This run uses the IHP SG13G2 PDK with a modified .lib file. The gates' delay, capacitance and power values were changed, so the results differ from those of the original IHP SG13G2. The other PDK files (.lef, .gds, wire RC) are unchanged.

<file path="src/rtl/addsub_pkg.sv">
// Shared types and constants for the bit-serial add/subtract engine.
package addsub_pkg;

  // Control states of the serial engine.
  typedef enum logic [1:0] {
    IDLE = 2'd0,
    RUN  = 2'd1,
    DONE = 2'd2
  } state_e;

  // Default operand/result width.
  localparam int unsigned ADDSUB_WIDTH = 8;

endpackage

</file>
<file path="src/rtl/full_adder.sv">
// One-bit full adder cell.
// Ports: a, b - addend bits; c - carry in; s - sum bit; cr - carry out.
module full_adder (
  input  logic a,
  input  logic b,
  input  logic c,
  output logic s,
  output logic cr
);

  assign s  = a ^ b ^ c;
  assign cr = (a & b) | (a & c) | (b & c);

endmodule

</file>
<file path="src/rtl/bit_serial_addsub.sv">
// Bit-serial add/subtract engine: accepts two operands over a valid/ready
// handshake, ripples them LSB first through a single full_adder cell (one bit
// per clock) and presents result, carry and signed overflow over a second
// valid/ready handshake.
// Ports:
//   clk, rst_n            - clock, synchronous active-low reset
//   in_valid/in_ready     - operand handshake (a, b, sub)
//   out_valid/out_ready   - result handshake (result, carry_out, overflow)
//   bit_out/bit_valid     - serial tap of the sum bit produced each cycle
module bit_serial_addsub
  import addsub_pkg::*;
#(
  parameter int unsigned WIDTH = ADDSUB_WIDTH
) (
  input  logic             clk,
  input  logic             rst_n,
  input  logic             in_valid,
  output logic             in_ready,
  input  logic [WIDTH-1:0] a,
  input  logic [WIDTH-1:0] b,
  input  logic             sub,
  output logic             out_valid,
  input  logic             out_ready,
  output logic [WIDTH-1:0] result,
  output logic             carry_out,
  output logic             overflow,
  output logic             bit_out,
  output logic             bit_valid
);

  localparam int unsigned CNT_W = $clog2(WIDTH + 1);

  state_e           state_q, state_d;
  logic [WIDTH-1:0] a_q, a_d;
  logic [WIDTH-1:0] b_q, b_d;
  logic [WIDTH-1:0] res_q, res_d;
  logic [CNT_W-1:0] cnt_q, cnt_d;
  logic             carry_q, carry_d;
  logic             in_ready_q, in_ready_d;
  logic             out_valid_q, out_valid_d;
  logic             carry_out_q, carry_out_d;
  logic             ovf_q, ovf_d;
  logic             bit_out_q, bit_out_d;
  logic             bit_valid_q, bit_valid_d;

  logic fa_s;
  logic fa_cr;

  // Single adder cell fed by the low bits of the operand shift registers.
  full_adder u_fa (
    .a  (a_q[0]),
    .b  (b_q[0]),
    .c  (carry_q),
    .s  (fa_s),
    .cr (fa_cr)
  );

  // State and datapath registers.
  always_ff @(posedge clk) begin
    if (!rst_n) begin
      state_q     <= IDLE;
      a_q         <= '0;
      b_q         <= '0;
      res_q       <= '0;
      cnt_q       <= '0;
      carry_q     <= 1'b0;
      in_ready_q  <= 1'b1;
      out_valid_q <= 1'b0;
      carry_out_q <= 1'b0;
      ovf_q       <= 1'b0;
      bit_out_q   <= 1'b0;
      bit_valid_q <= 1'b0;
    end else begin
      state_q     <= state_d;
      a_q         <= a_d;
      b_q         <= b_d;
      res_q       <= res_d;
      cnt_q       <= cnt_d;
      carry_q     <= carry_d;
      in_ready_q  <= in_ready_d;
      out_valid_q <= out_valid_d;
      carry_out_q <= carry_out_d;
      ovf_q       <= ovf_d;
      bit_out_q   <= bit_out_d;
      bit_valid_q <= bit_valid_d;
    end
  end

  // Next-state and datapath update.
  always_comb begin
    state_d     = state_q;
    a_d         = a_q;
    b_d         = b_q;
    res_d       = res_q;
    cnt_d       = cnt_q;
    carry_d     = carry_q;
    in_ready_d  = in_ready_q;
    out_valid_d = out_valid_q;
    carry_out_d = carry_out_q;
    ovf_d       = ovf_q;
    bit_out_d   = bit_out_q;
    bit_valid_d = 1'b0;

    unique case (state_q)
      IDLE: begin
        if (in_valid) begin
          // Subtraction is A + ~B + 1: invert B here, seed carry with sub.
          a_d        = a;
          b_d        = sub ? ~b : b;
          carry_d    = sub;
          cnt_d      = '0;
          in_ready_d = 1'b0;
          state_d    = RUN;
        end
      end
      RUN: begin
        a_d         = a_q >> 1;
        b_d         = b_q >> 1;
        // Sum enters at the MSB so bit i lands at position i after WIDTH shifts.
        res_d       = {fa_s, res_q[WIDTH-1:1]};
        carry_d     = fa_cr;
        cnt_d       = cnt_q + CNT_W'(1);
        bit_out_d   = fa_s;
        bit_valid_d = 1'b1;
        if (cnt_q == CNT_W'(WIDTH - 1)) begin
          carry_out_d = fa_cr;
          // Signed overflow: carry into the MSB differs from carry out of it.
          ovf_d       = fa_cr ^ carry_q;
          out_valid_d = 1'b1;
          state_d     = DONE;
        end
      end
      DONE: begin
        if (out_ready) begin
          out_valid_d = 1'b0;
          in_ready_d  = 1'b1;
          state_d     = IDLE;
        end
      end
      default: begin
        state_d     = IDLE;
        in_ready_d  = 1'b1;
        out_valid_d = 1'b0;
      end
    endcase
  end

  assign in_ready  = in_ready_q;
  assign out_valid = out_valid_q;
  assign result    = res_q;
  assign carry_out = carry_out_q;
  assign overflow  = ovf_q;
  assign bit_out   = bit_out_q;
  assign bit_valid = bit_valid_q;

endmodule

</file>
<file path="config.mk">
export PLATFORM = ihp-sg13g2
export DESIGN_NAME = bit_serial_addsub
export DESIGN_NICKNAME = d
export VERILOG_FILES = /design/src/rtl/addsub_pkg.sv /design/src/rtl/full_adder.sv /design/src/rtl/bit_serial_addsub.sv
export SDC_FILE = /design/constraint.sdc
export NUM_CORES = 1
export LEC_CHECK = 0
export BUFFER_PORTS_ARGS = -buffer_cell sg13g2_buf_4
export CAP_MARGIN = 20
export CORE_MARGIN = 20
export CORE_UTILIZATION = 53
export DETAILED_ROUTE_END_ITERATION = 10
export LIB_FILES = /design/modified/sg13g2_stdcell_typ_1p20V_25C.lib
export PLACE_DENSITY = 0.78
export RECOVER_POWER = 25
export SETUP_SLACK_MARGIN = 0.4
export SLEW_MARGIN = 10
export SYNTH_ARGS = -nofsm -noshare
export SYNTH_HDL_FRONTEND = slang
export SYNTH_SLANG_ARGS = --single-unit
</file>
<file path="constraint.sdc">
create_clock -name clk -period 2.1 [get_ports clk]
set_clock_uncertainty 0.2 [all_clocks]
set_input_delay 0.105 -clock clk [delete_from_list [all_inputs] [get_ports clk]]
set_output_delay 0.105 -clock clk [all_outputs]
set_load 0.02 [all_outputs]
</file>
<file path="ihp-sg13g2_excerpts/config.mk">
# From ihp-sg13g2/config.mk (excerpt)
# A value set with ?= is a default, which the design's own settings replace.
export DONT_USE_CELLS += \
sg13g2_lgcp_1 \
sg13g2_sighold \
sg13g2_slgcp_1 \
sg13g2_dfrbp_2
export IO_PLACER_V ?= Metal2
export IO_PLACER_H ?= Metal3
export MIN_ROUTING_LAYER    ?= Metal2
export MAX_ROUTING_LAYER    ?= Metal5
</file>
<file path="ihp-sg13g2_excerpts/tech.lef">
# From ihp-sg13g2/lef/sg13g2_tech.lef (excerpt)
LAYER Metal2
  TYPE ROUTING ;
  DIRECTION VERTICAL ;
  PITCH 0.48 ;
  WIDTH 0.20 ;
END Metal2
LAYER Metal3
  TYPE ROUTING ;
  DIRECTION HORIZONTAL ;
  PITCH 0.42 ;
  WIDTH 0.20 ;
END Metal3
LAYER Metal4
  TYPE ROUTING ;
  DIRECTION VERTICAL ;
  PITCH 0.48 ;
  WIDTH 0.20 ;
END Metal4
LAYER Metal5
  TYPE ROUTING ;
  DIRECTION HORIZONTAL ;
  PITCH 0.42 ;
  WIDTH 0.20 ;
END Metal5
# From ihp-sg13g2/lef/sg13g2_stdcell.lef (excerpt)
SITE CoreSite
  CLASS CORE ;
  SIZE 0.48 BY 3.78 ;
END CoreSite
</file>
<file path="ihp-sg13g2_excerpts/setRC.tcl">
# From ihp-sg13g2/setRC.tcl (excerpt)
# kohm/um and pF/um, for estimates until the routed wires are extracted.
set_layer_rc -layer Metal2 -resistance 2.53519E-03 -capacitance 1.69121E-04
set_layer_rc -layer Metal3 -resistance 1.54329E-03 -capacitance 1.82832E-04
set_layer_rc -layer Metal4 -resistance 6.31424E-04 -capacitance 1.66454E-04
set_layer_rc -layer Metal5 -resistance 6.84051E-04 -capacitance 8.57431E-05
set_wire_rc -signal -resistance 2.07259E-03 -capacitance 1.73072E-04
set_wire_rc -clock -resistance 2.48603E-03 -capacitance 1.44812E-04
</file>
<file path="ihp-sg13g2_excerpts/modified/cells.lib">
/* modified .lib: these are not the original PDK's values */
/* Excerpt of the modified library that the flow read. Cells: for some kinds of gate, the type with
   the most instances after synthesis (run 1). Some cells of the worst setup path after synthesis
   (run 1) are included. Some of that path's arcs have their delay table, with only the index points
   near the path's slews and loads. Of an arc's conditions, only those that set its delay on the
   path are kept. Further tables are examples, with their first few index points only. Everything
   else is left out. */
/* /design/modified/sg13g2_stdcell_typ_1p20V_25C.lib (modified) */
library (sg13g2_stdcell_typ_1p20V_25C) {
  delay_model : table_lookup;
  capacitive_load_unit (1,pf);
  leakage_power_unit : "1pW";
  time_unit : "1ns";
  voltage_unit : "1V";
  nom_voltage : 1.2;
  power_lut_template (POWER_7x7ds1) {
    variable_1 : input_transition_time;
    variable_2 : total_output_net_capacitance;
  }
  lu_table_template (TIMING_DELAY_7x7ds1) {
    variable_1 : input_net_transition;
    variable_2 : total_output_net_capacitance;
  }
  power_lut_template (passive_POWER_7x1ds1) {
    variable_1 : input_transition_time;
  }
  cell (sg13g2_a21oi_1) {
    area : 9.072;
    cell_leakage_power : 154.544;
    pin (Y) {
      direction : "output";
      function : "!((A1*A2)+B1)";
      max_capacitance : 0.3;
      internal_power () {
        related_pin : "B1";
        rise_power (POWER_7x7ds1) {
          index_1 ("0.0186, 0.0966, 0.174");
          index_2 ("0.001, 0.0234, 0.039");
          values ( \
            "0.00275597, 0.00330585, 0.00325512", \
            "0.00268293, 0.00300001, 0.00305904", \
            "0.00287217, 0.00290594, 0.00297906" \
          );
        }
      }
    }
    pin (A1) {
      direction : "input";
      capacitance : 0.00229058;
    }
    pin (A2) {
      direction : "input";
      capacitance : 0.00231761;
    }
    pin (B1) {
      direction : "input";
      capacitance : 0.0021875;
    }
  }
  cell (sg13g2_a221oi_1) {
    area : 14.5152;
    pin (Y) {
      direction : "output";
      function : "!((A1*A2)+(B1*B2)+C1)";
      max_capacitance : 0.3;
      timing () {
        related_pin : "A2";
        timing_sense : negative_unate;
        timing_type : combinational;
        when : "(A1 * B1 * !B2 * !C1)";
        cell_rise (TIMING_DELAY_7x7ds1) {
          index_1 ("0.0186, 0.0966, 0.174");
          index_2 ("0.001, 0.0234");
          values ( \
            "0.173187, 0.464687", \
            "0.217376, 0.510712", \
            "0.247397, 0.544904" \
          );
        }
      }
    }
    pin (A1) {
      direction : "input";
      capacitance : 0.00225458;
    }
    pin (A2) {
      direction : "input";
      capacitance : 0.00228188;
    }
    pin (B1) {
      direction : "input";
      capacitance : 0.00222264;
    }
    pin (B2) {
      direction : "input";
      capacitance : 0.00229565;
    }
    pin (C1) {
      direction : "input";
      capacitance : 0.00217048;
    }
  }
  cell (sg13g2_and2_1) {
    area : 9.072;
    cell_leakage_power : 334.392;
    pin (X) {
      direction : "output";
      function : "(A*B)";
      max_capacitance : 0.3;
      timing () {
        related_pin : "A";
        timing_sense : positive_unate;
        timing_type : combinational;
        cell_rise (TIMING_DELAY_7x7ds1) {
          index_1 ("0.0186, 0.0966");
          index_2 ("0.001, 0.0234");
          values ( \
            "0.0967943, 0.19722", \
            "0.143791, 0.245638" \
          );
        }
      }
    }
    pin (A) {
      direction : "input";
      capacitance : 0.00266969;
    }
    pin (B) {
      direction : "input";
      capacitance : 0.00266293;
    }
  }
  cell (sg13g2_buf_1) {
    area : 7.2576;
    cell_leakage_power : 180.92;
    pin (X) {
      direction : "output";
      function : "A";
      max_capacitance : 0.3;
    }
    pin (A) {
      direction : "input";
      capacitance : 0.00264817;
    }
  }
  cell (sg13g2_buf_8) {
    area : 23.5872;
    pin (X) {
      direction : "output";
      function : "A";
      max_capacitance : 2.4;
      timing () {
        related_pin : "A";
        timing_sense : positive_unate;
        timing_type : combinational;
        cell_fall (TIMING_DELAY_7x7ds1) {
          index_1 ("0.0966, 0.174");
          index_2 ("0.001, 0.1872, 0.312");
          values ( \
            "0.17735, 0.295503, 0.35883", \
            "0.221138, 0.343122, 0.406475" \
          );
        }
      }
    }
    pin (A) {
      direction : "input";
      capacitance : 0.010022;
    }
  }
  cell (sg13g2_dfrbpq_1) {
    area : 48.9888;
    cell_leakage_power : 816.826;
    pin (Q) {
      direction : "output";
      function : "IQ";
      max_capacitance : 0.3;
      timing () {
        related_pin : "CLK";
        timing_sense : non_unate;
        timing_type : rising_edge;
        cell_rise (TIMING_DELAY_7x7ds1) {
          index_1 ("0.0186, 0.0966");
          index_2 ("0.001, 0.0234, 0.039");
          values ( \
            "0.214147, 0.303532, 0.362875", \
            "0.26562, 0.355792, 0.415294" \
          );
        }
      }
    }
    pin (CLK) {
      direction : "input";
      capacitance : 0.00293586;
      internal_power () {
        rise_power (passive_POWER_7x1ds1) {
          index_1 ("0.0186, 0.0966");
          values ( \
            "0.0082851, 0.00799537" \
          );
        }
      }
    }
    pin (D) {
      direction : "input";
      capacitance : 0.0015048;
    }
    pin (RESET_B) {
      direction : "input";
      capacitance : 0.00539186;
    }
    ff (IQ,IQN) {
      clear : "RESET_B'";
      clocked_on : "CLK";
      next_state : "D";
    }
  }
  cell (sg13g2_inv_1) {
    area : 5.4432;
    cell_leakage_power : 132.937;
    pin (Y) {
      direction : "output";
      function : "!(A)";
      max_capacitance : 0.3;
      timing () {
        related_pin : "A";
        timing_sense : negative_unate;
        timing_type : combinational;
        cell_rise (TIMING_DELAY_7x7ds1) {
          index_1 ("0.0186, 0.0966, 0.174");
          index_2 ("0.001, 0.0234");
          values ( \
            "0.0263228, 0.108668", \
            "0.0509868, 0.163045", \
            "0.0633079, 0.206118" \
          );
        }
      }
    }
    pin (A) {
      direction : "input";
      capacitance : 0.00229396;
    }
  }
  cell (sg13g2_mux2_1) {
    area : 18.144;
    cell_leakage_power : 539.482;
    pin (X) {
      direction : "output";
      function : "(!S*A0)+(S*A1)";
      max_capacitance : 0.3;
      timing () {
        related_pin : "A0";
        timing_sense : positive_unate;
        timing_type : combinational;
        cell_rise (TIMING_DELAY_7x7ds1) {
          index_1 ("0.0186, 0.0966, 0.174");
          index_2 ("0.001, 0.0234");
          values ( \
            "0.087094, 0.164946", \
            "0.126244, 0.204463", \
            "0.152886, 0.232089" \
          );
        }
      }
    }
    pin (A0) {
      direction : "input";
      capacitance : 0.00214102;
    }
    pin (A1) {
      direction : "input";
      capacitance : 0.00222115;
    }
    pin (S) {
      direction : "input";
      capacitance : 0.00388874;
    }
  }
  cell (sg13g2_nand2_1) {
    area : 7.2576;
    cell_leakage_power : 194.989;
    pin (Y) {
      direction : "output";
      function : "!(A*B)";
      max_capacitance : 0.3;
      timing () {
        related_pin : "A";
        timing_sense : negative_unate;
        timing_type : combinational;
        cell_rise (TIMING_DELAY_7x7ds1) {
          index_1 ("0.0186, 0.0966");
          index_2 ("0.001, 0.0234");
          values ( \
            "0.0308965, 0.11813", \
            "0.0594396, 0.176138" \
          );
        }
      }
      internal_power () {
        related_pin : "B";
        rise_power (POWER_7x7ds1) {
          index_1 ("0.0186, 0.0966");
          index_2 ("0.001, 0.0234");
          values ( \
            "0.00239769, 0.00257904", \
            "0.00221017, 0.00241171" \
          );
        }
      }
    }
    pin (A) {
      direction : "input";
      capacitance : 0.00245304;
    }
    pin (B) {
      direction : "input";
      capacitance : 0.0025314;
    }
  }
  cell (sg13g2_nor2_1) {
    area : 7.2576;
    cell_leakage_power : 209.796;
    pin (Y) {
      direction : "output";
      function : "!(A+B)";
      max_capacitance : 0.3;
      timing () {
        related_pin : "B";
        timing_sense : negative_unate;
        timing_type : combinational;
        cell_fall (TIMING_DELAY_7x7ds1) {
          index_1 ("0.0966, 0.174, 0.3294");
          index_2 ("0.001, 0.0234, 0.039");
          values ( \
            "0.0466522, 0.129363, 0.169766", \
            "0.0589071, 0.16649, 0.214043", \
            "0.0743787, 0.222004, 0.28329" \
          );
        }
      }
    }
    pin (A) {
      direction : "input";
      capacitance : 0.00294946;
    }
    pin (B) {
      direction : "input";
      capacitance : 0.00283149;
    }
  }
  cell (sg13g2_nor2_2) {
    area : 10.8864;
    pin (Y) {
      direction : "output";
      function : "!(A+B)";
      max_capacitance : 0.3;
      timing () {
        related_pin : "A";
        timing_sense : negative_unate;
        timing_type : combinational;
        cell_fall (TIMING_DELAY_7x7ds1) {
          index_1 ("0.174, 0.3294");
          index_2 ("0.001, 0.0234, 0.039, 0.0648");
          values ( \
            "0.068136, 0.129371, 0.15885, 0.199767", \
            "0.0887163, 0.173381, 0.212475, 0.265858" \
          );
        }
      }
    }
    pin (A) {
      direction : "input";
      capacitance : 0.00562922;
    }
    pin (B) {
      direction : "input";
      capacitance : 0.00543619;
    }
  }
  cell (sg13g2_o21ai_1) {
    area : 9.072;
    cell_leakage_power : 267.21;
    pin (Y) {
      direction : "output";
      function : "!((A1+A2)*B1)";
      max_capacitance : 0.3;
      timing () {
        related_pin : "A1";
        timing_sense : negative_unate;
        timing_type : combinational;
        cell_rise (TIMING_DELAY_7x7ds1) {
          index_1 ("0.0186, 0.0966");
          index_2 ("0.001, 0.0234");
          values ( \
            "0.082215, 0.275061", \
            "0.117278, 0.314919" \
          );
        }
      }
    }
    pin (A1) {
      direction : "input";
      capacitance : 0.00343898;
    }
    pin (A2) {
      direction : "input";
      capacitance : 0.00340741;
    }
    pin (B1) {
      direction : "input";
      capacitance : 0.00327382;
    }
  }
  cell (sg13g2_or2_2) {
    area : 10.8864;
    cell_leakage_power : 353.05;
    pin (X) {
      direction : "output";
      function : "(A+B)";
      max_capacitance : 0.6;
      timing () {
        related_pin : "B";
        timing_sense : positive_unate;
        timing_type : combinational;
        cell_fall (TIMING_DELAY_7x7ds1) {
          index_1 ("0.0186, 0.0966");
          index_2 ("0.001, 0.0468, 0.078");
          values ( \
            "0.214747, 0.362432, 0.432988", \
            "0.279291, 0.427437, 0.498576" \
          );
        }
      }
    }
    pin (A) {
      direction : "input";
      capacitance : 0.00201399;
    }
    pin (B) {
      direction : "input";
      capacitance : 0.00187258;
    }
  }
  cell (sg13g2_tiehi) {
    area : 7.2576;
    cell_leakage_power : 147.488;
    pin (L_HI) {
      direction : "output";
      function : "1";
    }
  }
  cell (sg13g2_xor2_1) {
    area : 14.5152;
    cell_leakage_power : 245.807;
    pin (X) {
      direction : "output";
      function : "(A^B)";
      max_capacitance : 0.3;
      timing () {
        related_pin : "A";
        timing_sense : non_unate;
        timing_type : combinational;
        cell_rise (TIMING_DELAY_7x7ds1) {
          index_1 ("0.0186, 0.0966, 0.174");
          index_2 ("0.001, 0.0234");
          values ( \
            "0.0828039, 0.26884", \
            "0.123149, 0.315511", \
            "0.147838, 0.354798" \
          );
        }
      }
    }
    pin (A) {
      direction : "input";
      capacitance : 0.00626234;
    }
    pin (B) {
      direction : "input";
      capacitance : 0.00559781;
    }
  }
}
</file>
Results with the modified .lib:
# [Cells and area after synthesis (run 1), for the excerpt's cell types]
[synth_cells_by_type] cell="dfrbpq_1" count=36 area_um2=1763.6
[synth_cells_by_type] cell="nand2_1" count=33 area_um2=239.5
[synth_cells_by_type] cell="a21oi_1" count=27 area_um2=244.9
[synth_cells_by_type] cell="o21ai_1" count=13 area_um2=117.9
[synth_cells_by_type] cell="nor2_1" count=12 area_um2=87.1
[synth_cells_by_type] cell="mux2_1" count=8 area_um2=145.2
[synth_cells_by_type] cell="xor2_1" count=8 area_um2=116.1
[synth_cells_by_type] cell="buf_1" count=5 area_um2=36.3
[synth_cells_by_type] cell="inv_1" count=5 area_um2=27.2
[synth_cells_by_type] cell="and2_1" count=2 area_um2=18.1
[synth_cells_by_type] cell="buf_8" count=1 area_um2=23.6
[synth_cells_by_type] cell="a221oi_1" count=1 area_um2=14.5
[synth_cells_by_type] cell="nor2_2" count=1 area_um2=10.9
[synth_cells_by_type] cell="or2_2" count=1 area_um2=10.9
[synth_cells_by_type] cell="tiehi" count=1 area_um2=7.3
[synth_cells_by_type] cell="types not in the excerpt (11)" count=41 area_um2=438.9
[synth_cells_by_type] cell="all cells" count=195 area_um2=3302.0

# [Cell delays on the worst setup path before layout (run 1)]
# OpenSTA, ideal clock, no wires.
[synth_path_start] kind="reg2reg" launch_clock_arrival_ns=0.0000
[synth_arcs] cell="dfrbpq_1" pins="CLK->Q" edge_in_out="rise->rise" input_transition_ns=0.0000 output_load_pF=0.0296 arc_delay_ns=0.3146
[synth_arcs] cell="nor2_2" pins="A->Y" edge_in_out="rise->fall" input_transition_ns=0.1753 output_load_pF=0.0244 arc_delay_ns=0.1315
[synth_arcs] cell="or2_2" pins="B->X" edge_in_out="fall->fall" input_transition_ns=0.0888 output_load_pF=0.0178 arc_delay_ns=0.3270
[synth_arcs] cell="buf_8" pins="A->X" edge_in_out="fall->fall" input_transition_ns=0.1043 output_load_pF=0.0212 arc_delay_ns=0.1946
[synth_arcs] cell="a221oi_1" pins="A2->Y" edge_in_out="fall->rise" input_transition_ns=0.0470 output_load_pF=0.0029 arc_delay_ns=0.2141
[synth_arcs] cell="nor2_1" pins="B->Y" edge_in_out="rise->fall" input_transition_ns=0.1557 output_load_pF=0.0015 arc_delay_ns=0.0584
[synth_path_end] t_arrival_ns=1.2402 required_ns=1.7219 path_slack_ns=0.4817

Results with the modified .lib:
==> flow_summary.json, run 1 <==
{
  "cp-start-kind": "flip-flop",
  "drive_above_1_share": 0.167,
  "die_x_um": 119,
  "avgSynthCellArea_sq_um": 16.9,
  "crit_path_cell_trace": "buf_1 > buf_4 > o21ai_1 > a21oi_1 > a21o_1",
  "post_dp_cell_area_sq_um": 4040,
  "gp_congestion": 0.502,
  "syn-cell-area_sq_um": 3300,
  "overflow": 0,
  "cp-end-kind": "flip-flop",
  "diodes": 0,
  "critical_path_class": "reg2reg",
  "die_h_um": 119,
  "nWellTaps": 0,
  "cp_max_fo": 7,
  "cp_slowest_cell": "buf_4",
  "p_leak_nw": 254,
  "min_to": "state_q[0]",
  "drt_pass1_iterations": 4,
  "cts_buffer_depth": 2,
  "hp-class": "in2reg",
  "design_area_sq_um": 4580,
  "postRouteAntennaNets": 0,
  "final_max_slew_viol_count": 0,
  "dp_slack_ps": 225,
  "r2r-end": "b_q[4]",
  "vias_per_cell": 5.20,
  "relSlewSlack": 0.852,
  "cp_data_required_time_ps": 2190,
  "grt_pass1_vias": 1655,
  "fin_ws_ps": 417,
  "first_iter_violations": 119,
  "reg2regPathDepth": 5,
  "cts_sinks": 36,
  "dp_hpwl_um": 4410,
  "cts.clk_slew.worst_paths_ps": 80,
  "min_delay_path_depth": 5,
  "fmax_mhz": 594,
  "ys_seq_area_frac": 0.534,
  "r2r-start": "state_q[1]",
  "antenna_found_initial": 0,
  "numCtsBuffers": 9,
  "ff2ff_setup_slack_ps": 420,
  "h-tree-depth": 3,
  "vias": 1585,
  "drc_errors": 0,
  "syn_to_final_growth_pct": 38.8,
  "final_cells": 305,
  "initial_utilization": 0.555,
  "yosysTopAreaCell": "dfrbpq_1",
  "status": "complete, no violations",
  "wirelength_um": 6110,
  "io-pin-count": 35,
  "post-route-min-period_ps": 1680,
  "clock_latency_ps": 450,
  "yosysUniqueCellTypes": 26,
  "power.total_mw": 1.21,
  "grt_pass1_wl_um": 9960,
  "final_core_util": 0.770,
  "syn_inst": 195,
  "root_buffer": "buf_4",
  "cts_tree": "built",
  "ys_ff_latch": 36,
  "irDropWorstVdd_mv": 1.95,
  "core_area_sq_um": 5950,
  "setup_viol": 0,
  "timing.final.crit_share": 0.801,
  "rsz0062_at_grt": "true",
  "fin_nets": 324,
  "post_drt_wl_per_cell_um": 20.0,
  "yosysWarnings": 1,
  "min_from": "in_valid",
  "tightest_slew_ps": 372,
  "ys_top_cells_by_area": "dfrbpq_1 53%, a21oi_1 7.4%, nand2_1 7.3%",
  "tns_ps": 0,
  "critPathArrivalTime_ps": 1770,
  "drv_cap": 0,
  "worstSetupStartpoint": "state_q[1]",
  "hold_viol": 0,
  "p_per_area_nw_per_um2": 263,
  "synth_top_area_frac": 0.534,
  "crit_path_max_incr_delay_ps": 330,
  "dieArea_sq_um": 14100,
  "io_buffers": 34,
  "grt_usage": 0.0642,
  "drv_fanout": 0,
  "whs_ps": 214,
  "rows": 20,
  "grt_max_degree": 9,
  "dp_cells": 267
}
==> final cells by class <==
| type | instances | area [sq um] |
|---|---|---|
| Tie cell | 36 | 261 |
| Timing Repair Buffer | 73 | 954 |
| Clock buffer | 13 | 167 |
| Inverter | 5 | 27.2 |
| Fill cell | 247 | 1370 |
| Multi-Input combinational cell | 142 | 1410 |
| Sequential cell | 36 | 1770 |
==> synth_stat cells, drive strengths merged <==
cell type,count
nand2b,12
a21oi,27
nor2,13
a21o,7
dfrbpq,36
nor3,5
o21ai,13
mux2,8
buf,11
and3,1
inv,5
a221oi,1
a22oi,5
nand3,2
tiehi,1
nor2b,2
and2,2
xor2,8
xnor2,2
or2,1
nand2,33
==> kinds of logic after synthesis <==
group,count (synthesis),share of synthesized area
xor gates and xnor gates,10,0.0440
muxes,8,0.0440
other,1,0.00220
and+or+nand+nor,71,0.175
AOI/OAI and AO/OA,53,0.158
DFF,36,0.534
buffers and inverters,16,0.0434
==> registers in the layout (all words and copies together), names as in the netlist <==
name	flops
result	7
bit_out	1
cnt_q	4
carry_q	1
bit_valid	1
state_q	2
in_ready	1
b_q	8
a_q	8
carry_out	1
overflow	1
out_valid	1
==> worst max-delay path: cells and delay by family, from the launching register on <==
| family | cells | cell delay (ps) |
|---|---|---|
| AO/OA/AOI/OAI | 3 | 380 |
| buffers and inverters | 2 | 630 |
| flip-flops | 1 | 310 |
==> layer usage <==
layer | wire, um | vias up | global-route usage
Metal1 | - | 865 | -
Metal2 | 3550 | 690 | 0.183
Metal3 | 2440 | 28 | 0.0872
Metal4 | 109 | 2 | 0
Metal5 | 3 | - | 0
==> worst max-delay path by stage <==
stage	to	slack [ps]	cells past startpoint
after global placement	cnt_q[3]	310	5
after floorplan	cnt_q[3]	480	5
final	b_q[4]	420	5
after detailed placement	a_q[2]	230	5
after CTS	a_q[2]	420	5
after global routing	b_q[4]	270	5
==> placed cells by master (no fill, tap or decap), drive strengths merged, types with 7 or more instances in the layout <==
master,n
a21o,7
a21oi,27
buf,66
dfrbpq,36
dlygate4sd3,20
mux2,8
nand2,33
nand2b,12
nor2,13
o21ai,13
tiehi,36
xor2,8
==> repair_timing <==
action / 4_1_cts / 5_1_grt
hold buffers: 20 / 0
setup buffers: 2 / 3
gates resized for setup: 8 / 10
setup endpoints to repair: 21 / 24
hold endpoints to repair: 20 / 0
pin swaps: 2 / 1
==> power by group <==
| part | total, mW | switching [mW] | internal [mW] |
|---|---|---|---|
| Clock | 0.329 | 0.166 | 0.163 |
| Sequential | 0.726 | 0.0129 | 0.713 |
| Combinational | 0.152 | 0.0647 | 0.0870 |
No activity file was read; power rests on OpenSTA's default activity.
==> run 2, diff against run 1 <==
Settings changed: CORE_UTILIZATION 53 to 50, PLACE_DENSITY 0.78 to 0.77.
Clock period 2.1 ns to 1.5 ns, I/O delays scaled along.
Results with the modified .lib:
==> run 2 against run 1 <==
Compared with the run above:
- the flow now finishes with violations (negative hold slack, negative setup slack)
- design area up 11%
- total power up 45%
- non-clock buffer count up 17
- global-route usage up 0.39 points
- final cell count up 6.6%
- highest routed layer is now Metal4
==> flow_summary.json, run 2 (synthesized netlist as in run 1, its figures left out) <==
{
  "status": "finished, violations left",
  "violations": "negative hold slack, negative setup slack",
  "post-route-min-period_ps": 1620,
  "clock_latency_ps": 460,
  "final_max_slew_viol_count": 0,
  "crit_buf_inv": 1,
  "sw_frac_of_total": 0.214,
  "initial_utilization": 0.542,
  "cp-start-kind": "flip-flop",
  "p_int_mw": 1.37,
  "crit_path_cell_trace": "nor2_2 > or2_2 > buf_8 > nand2b_1 > a21oi_2",
  "drv_fanout": 0,
  "cp_slowest_cell": "or2_2",
  "design_area_sq_um": 5090,
  "first_iter_violations": 82,
  "worstSetupStartpoint": "state_q[0]",
  "cp_top_family": "simple AND/OR/NAND/NOR gates",
  "root_buffer": "buf_4",
  "vias": 1681,
  "metal4_length_um": 115,
  "cts.clk_slew.worst_paths_ps": 80,
  "vias_per_cell": 5.17,
  "rows": 20,
  "grt_pass1_wl_um": 10700,
  "cts_buffer_depth": 2,
  "cp_data_required_time_ps": 1580,
  "hp-class": "in2reg",
  "syn_to_final_growth_pct": 54.1,
  "ff2ff_setup_slack_ps": -120,
  "dp_hpwl_um": 4450,
  "antenna_found_initial": 0,
  "wirelength_um": 6900,
  "post_dp_cell_area_sq_um": 4210,
  "timing.final.crit_share": 1.08,
  "post_drt_wl_per_cell_um": 21.2,
  "irDropWorstVdd_mv": 2.60,
  "cp-end-kind": "flip-flop",
  "min_from": "rst_n",
  "gp_congestion": 0.501,
  "diodes": 0,
  "hold_viol": 14,
  "setup_viol": 19,
  "tns_ps": -1250,
  "postRouteAntennaNets": 0,
  "cts_tree": "built",
  "die_h_um": 121,
  "critical_path_class": "reg2reg",
  "r2r-start": "state_q[0]",
  "dieArea_sq_um": 14700,
  "grt_usage": 0.0681,
  "relSlewSlack": 0.871,
  "r2r-end": "a_q[5]",
  "tightest_slew_ps": 324,
  "whs_ps": -318,
  "rsz0062_at_grt": "true",
  "p_switching_uw": 374,
  "dp_slack_ps": -90.5,
  "drc_errors": 0,
  "min_to": "in_ready",
  "h-tree-depth": 3,
  "numCtsBuffers": 9,
  "io-pin-count": 35,
  "p_clk_frac": 0.278,
  "min_delay_path_depth": 2,
  "io_buffers": 34,
  "critPathArrivalTime_ps": 1710,
  "drv_cap": 0,
  "drive_above_1_share": 0.335,
  "n_fill_cell": 221,
  "reg2regPathDepth": 5,
  "cp_max_fo": 7,
  "nWellTaps": 0,
  "die_x_um": 121,
  "overflow": 0,
  "p_leak_nw": 215,
  "drt-metal2-wl_um": 4100,
  "fmax_mhz": 616,
  "core_area_sq_um": 6100,
  "fin_nets": 341,
  "fin_ws_ps": -124,
  "crit_path_max_incr_delay_ps": 390,
  "drt_pass1_iterations": 4,
  "pwr-share-comb": 0.139,
  "grt_max_degree": 9,
  "final_cell_mix": "36 x tiehi, 31 x buf_1, 30 x buf_4",
  "cts_sinks": 36,
  "p_per_area_nw_per_um2": 344,
  "dr_wl_metal3_um": 2690,
  "grt_pass1_vias": 1712,
  "layout_commonest_cell": "tiehi",
  "seqPwrFrac": 0.583
}
## run 2: changes by cell type in the layout (fill, tap and decap cells not counted), sizes merged
cell	previous run	this run
buf	66	92
inv	5	8
dlygate4sd3	20	11
## run 2: power by group through the flow
stage / Combinational [mW] / Sequential (mW) / Clock (mW)
floorplan: 0.116 / 1.04 / 0
detailed placement: 0.180 / 1.04 / 0
finish: 0.242 / 1.02 / 0.487
CTS: 0.223 / 1.02 / 0.490
global placement: 0.177 / 1.04 / 0
global route: 0.264 / 1.02 / 0.535
## run 2: per-layer routing
layer	vias to the layer above	share of wire	GRT usage
Metal1	906	-	-
Metal2	750	0.59	0.188
Metal3	25	0.39	0.0960
Metal4	0	0.017	0
Metal5	-	0	0
## run 2: cell type report
type	count	area (sq um)	share of cell area
Sequential cell	36	1790	0.351
Multi-Input combinational cell	142	1540	0.303
Timing Repair Buffer	90	1290	0.253
Tie cell	36	261	0.0514
Clock buffer	13	167	0.0328
Inverter	5	27.2	0.00535
Clock inverter	3	16.3	0.00321
## run 2: how the worst max path moves through the flow
stage	endpoint	slack, ps	cells past startpoint
final	a_q[5]	-120	5
after floorplan	cnt_q[3]	-20	5
after detailed placement	a_q[0]	-90	5
after CTS	a_q[0]	-60	5
after global placement	a_q[3]	-20	5
after global routing	a_q[5]	-200	5
## run 2: worst reg2reg max path, stage delays in order (launching register included)
cell      delay [ps]
dfrbpq_2         310
nor2_2            60
or2_2            390
buf_8            230
nand2b_1         150
a21oi_2          100
## run 2: what timing repair did
item	4_1_cts	5_1_grt
pin swaps	24	8
endpoints found under the setup margin	50	50
setup buffers	14	4
hold buffers	8	3
gates resized for setup	56	16
gates cloned	0	0
hold endpoints to repair	22	14
## run 2: per-stage QoR
stage	power, mW	cells	utilization	hold WS [ps]
5_1_grt	1.82	325	0.835	-326
2_1_floorplan	1.15	230	-	-36.8
3_3_place_gp	1.21	280	0.690	153
4_1_cts	1.73	318	0.810	-316
6_report	1.75	325	0.835	-318
3_5_place_dp	1.22	280	0.690	155
==> run 3, diff against run 2 <==
Settings changed: CORE_UTILIZATION 50 to 35, PLACE_DENSITY 0.77 to default, SKIP_CTS_REPAIR_TIMING from default to 1, TNS_END_PERCENT from default to 10.
Results with the modified .lib:
==> run 3 against run 2 <==
Compared with the run above:
- hold slack got worse by 7.8 ps
- first-iteration DRC count decreased by 51%
- total power decreased by 3.7%
- largest power group unchanged
- the run still ends with negative hold slack, negative setup slack unresolved
- combinational power decreased by 15%
- setup slack improved by 27 ps
- maximum frequency increased by 1.7%
- sequential power about the same
==> flow_summary.json, run 3 (synthesized netlist as in run 1, its figures left out) <==
{
  "rows": 24,
  "syn_to_final_growth_pct": 39.6,
  "vias": 1499,
  "p_leak_nw": 693,
  "crit_path_cell_trace": "nor2_2 > or2_2 > buf_8 > a221oi_1 > nor2_1",
  "p_int_mw": 1.34,
  "hold_viol": 17,
  "drive_above_1_share": 0.253,
  "cp_top_family": "simple AND/OR/NAND/NOR gates",
  "fin_ws_ps": -97.2,
  "rsz0062_at_grt": "true",
  "min_from": "rst_n",
  "first_iter_violations": 40,
  "overflow": 0,
  "pwr-share-comb": 0.122,
  "cp-start-kind": "flip-flop",
  "status": "finished, violations left",
  "top_layer_used": "Metal4",
  "root_buffer": "buf_4",
  "postRouteAntennaNets": 0,
  "cp-end-kind": "flip-flop",
  "p_clk_frac": 0.275,
  "r2r-start": "state_q[0]",
  "clock_latency_ps": 450,
  "power.total_mw": 1.68,
  "post_drt_wl_per_cell_um": 20.0,
  "irDropWorstVdd_mv": 4.01,
  "crit_buf_inv": 1,
  "p_switching_uw": 341,
  "relSlewSlack": 0.898,
  "gp_congestion": 0.511,
  "dieArea_sq_um": 18800,
  "drv_fanout": 0,
  "violations": "negative hold slack, negative setup slack",
  "cp_slowest_cell": "or2_2",
  "hp-class": "in2reg",
  "final_cell_mix": "36 x tiehi, 34 x buf_4, 33 x dfrbpq_1",
  "io-pin-count": 35,
  "layout_commonest_cell": "tiehi",
  "critPathArrivalTime_ps": 1700,
  "grt_max_degree": 9,
  "tightest_slew_ps": 257,
  "die_h_um": 137,
  "io_buffers": 34,
  "cts_buffer_depth": 2,
  "diodes": 0,
  "nWellTaps": 0,
  "die_x_um": 137,
  "numCtsBuffers": 9,
  "cp_max_fo": 6,
  "fmax_mhz": 626,
  "timing.final.crit_share": 1.06,
  "sw_frac_of_total": 0.202,
  "worstSetupStartpoint": "state_q[0]",
  "dp_slack_ps": -98.3,
  "critical_path_class": "reg2reg",
  "cts_sinks": 36,
  "antenna_found_initial": 0,
  "metal4_length_um": 11,
  "p_per_area_nw_per_um2": 365,
  "grt_pass1_wl_um": 9180,
  "drt-metal2-wl_um": 3060,
  "final_core_util": 0.524,
  "post-route-min-period_ps": 1600,
  "final_max_slew_viol_count": 0,
  "drc_errors": 0,
  "vias_per_cell": 5.06,
  "seqPwrFrac": 0.604,
  "drv_cap": 0,
  "wirelength_um": 5910,
  "core_area_sq_um": 8800,
  "dp_cells": 275,
  "cp_data_required_time_ps": 1600,
  "setup_viol": 13,
  "whs_ps": -326,
  "crit_path_max_incr_delay_ps": 350,
  "final_cells": 296,
  "grt_usage": 0.0438,
  "drt_pass1_iterations": 4,
  "initial_utilization": 0.375,
  "h-tree-depth": 3,
  "grt_pass1_vias": 1577,
  "cts_tree": "built",
  "fin_nets": 315,
  "dr_wl_metal3_um": 2830,
  "dp_hpwl_um": 4510,
  "cts.clk_slew.worst_paths_ps": 80
}
run 3: cell types whose count changed in the layout (fill, tap and decap cells not counted), sizes merged:
cell	before	now
buf	92	73
dlygate4sd3	11	4
inv	8	5
run 3: power by group through the flow:
stage | logic [mW] | registers [mW] | clock network, mW
5_1_grt | 0.225 | 1.02 | 0.519
2_1_floorplan | 0.111 | 1.04 | 0
3_3_place_gp | 0.183 | 1.04 | 0
6_report | 0.205 | 1.02 | 0.462
3_5_place_dp | 0.184 | 1.04 | 0
4_1_cts | 0.185 | 1.02 | 0.482
run 3: final timing paths:
check	to	slack (ps)	cells past startpoint
setup reg to reg	cnt_q[3]	-100	5
hold / removal	in_ready	-330	2
hold reg to reg	a_q[5]	230	2
setup / recovery	cnt_q[3]	-100	5
run 3: cell type report:
type                       count  area (sq um)
inverter                       5          27.2
fill                         499          4190
sequential                    36          1770
multi-input combinational    142          1440
tie                           36           261
timing repair buffer          64           942
clock buffer                  13           167
run 3: metrics by stage:
stage | cell area (sq um) | hold WS (ps) | TNS (ps)
2_1_floorplan | 3560 | -36.8 | -22.2
3_3_place_gp | 4180 | 149 | -122
3_5_place_dp | 4180 | 146 | -626
4_1_cts | 4350 | -345 | -1340
5_1_grt | 4610 | -369 | -2480
6_report | 4610 | -326 | -693
run 3: routing by layer:
layer   up-vias  global-route usage
Metal4        0                   0
Metal5        -                   0
Metal1      848                   -
Metal2      644               0.100
Metal3        7              0.0774
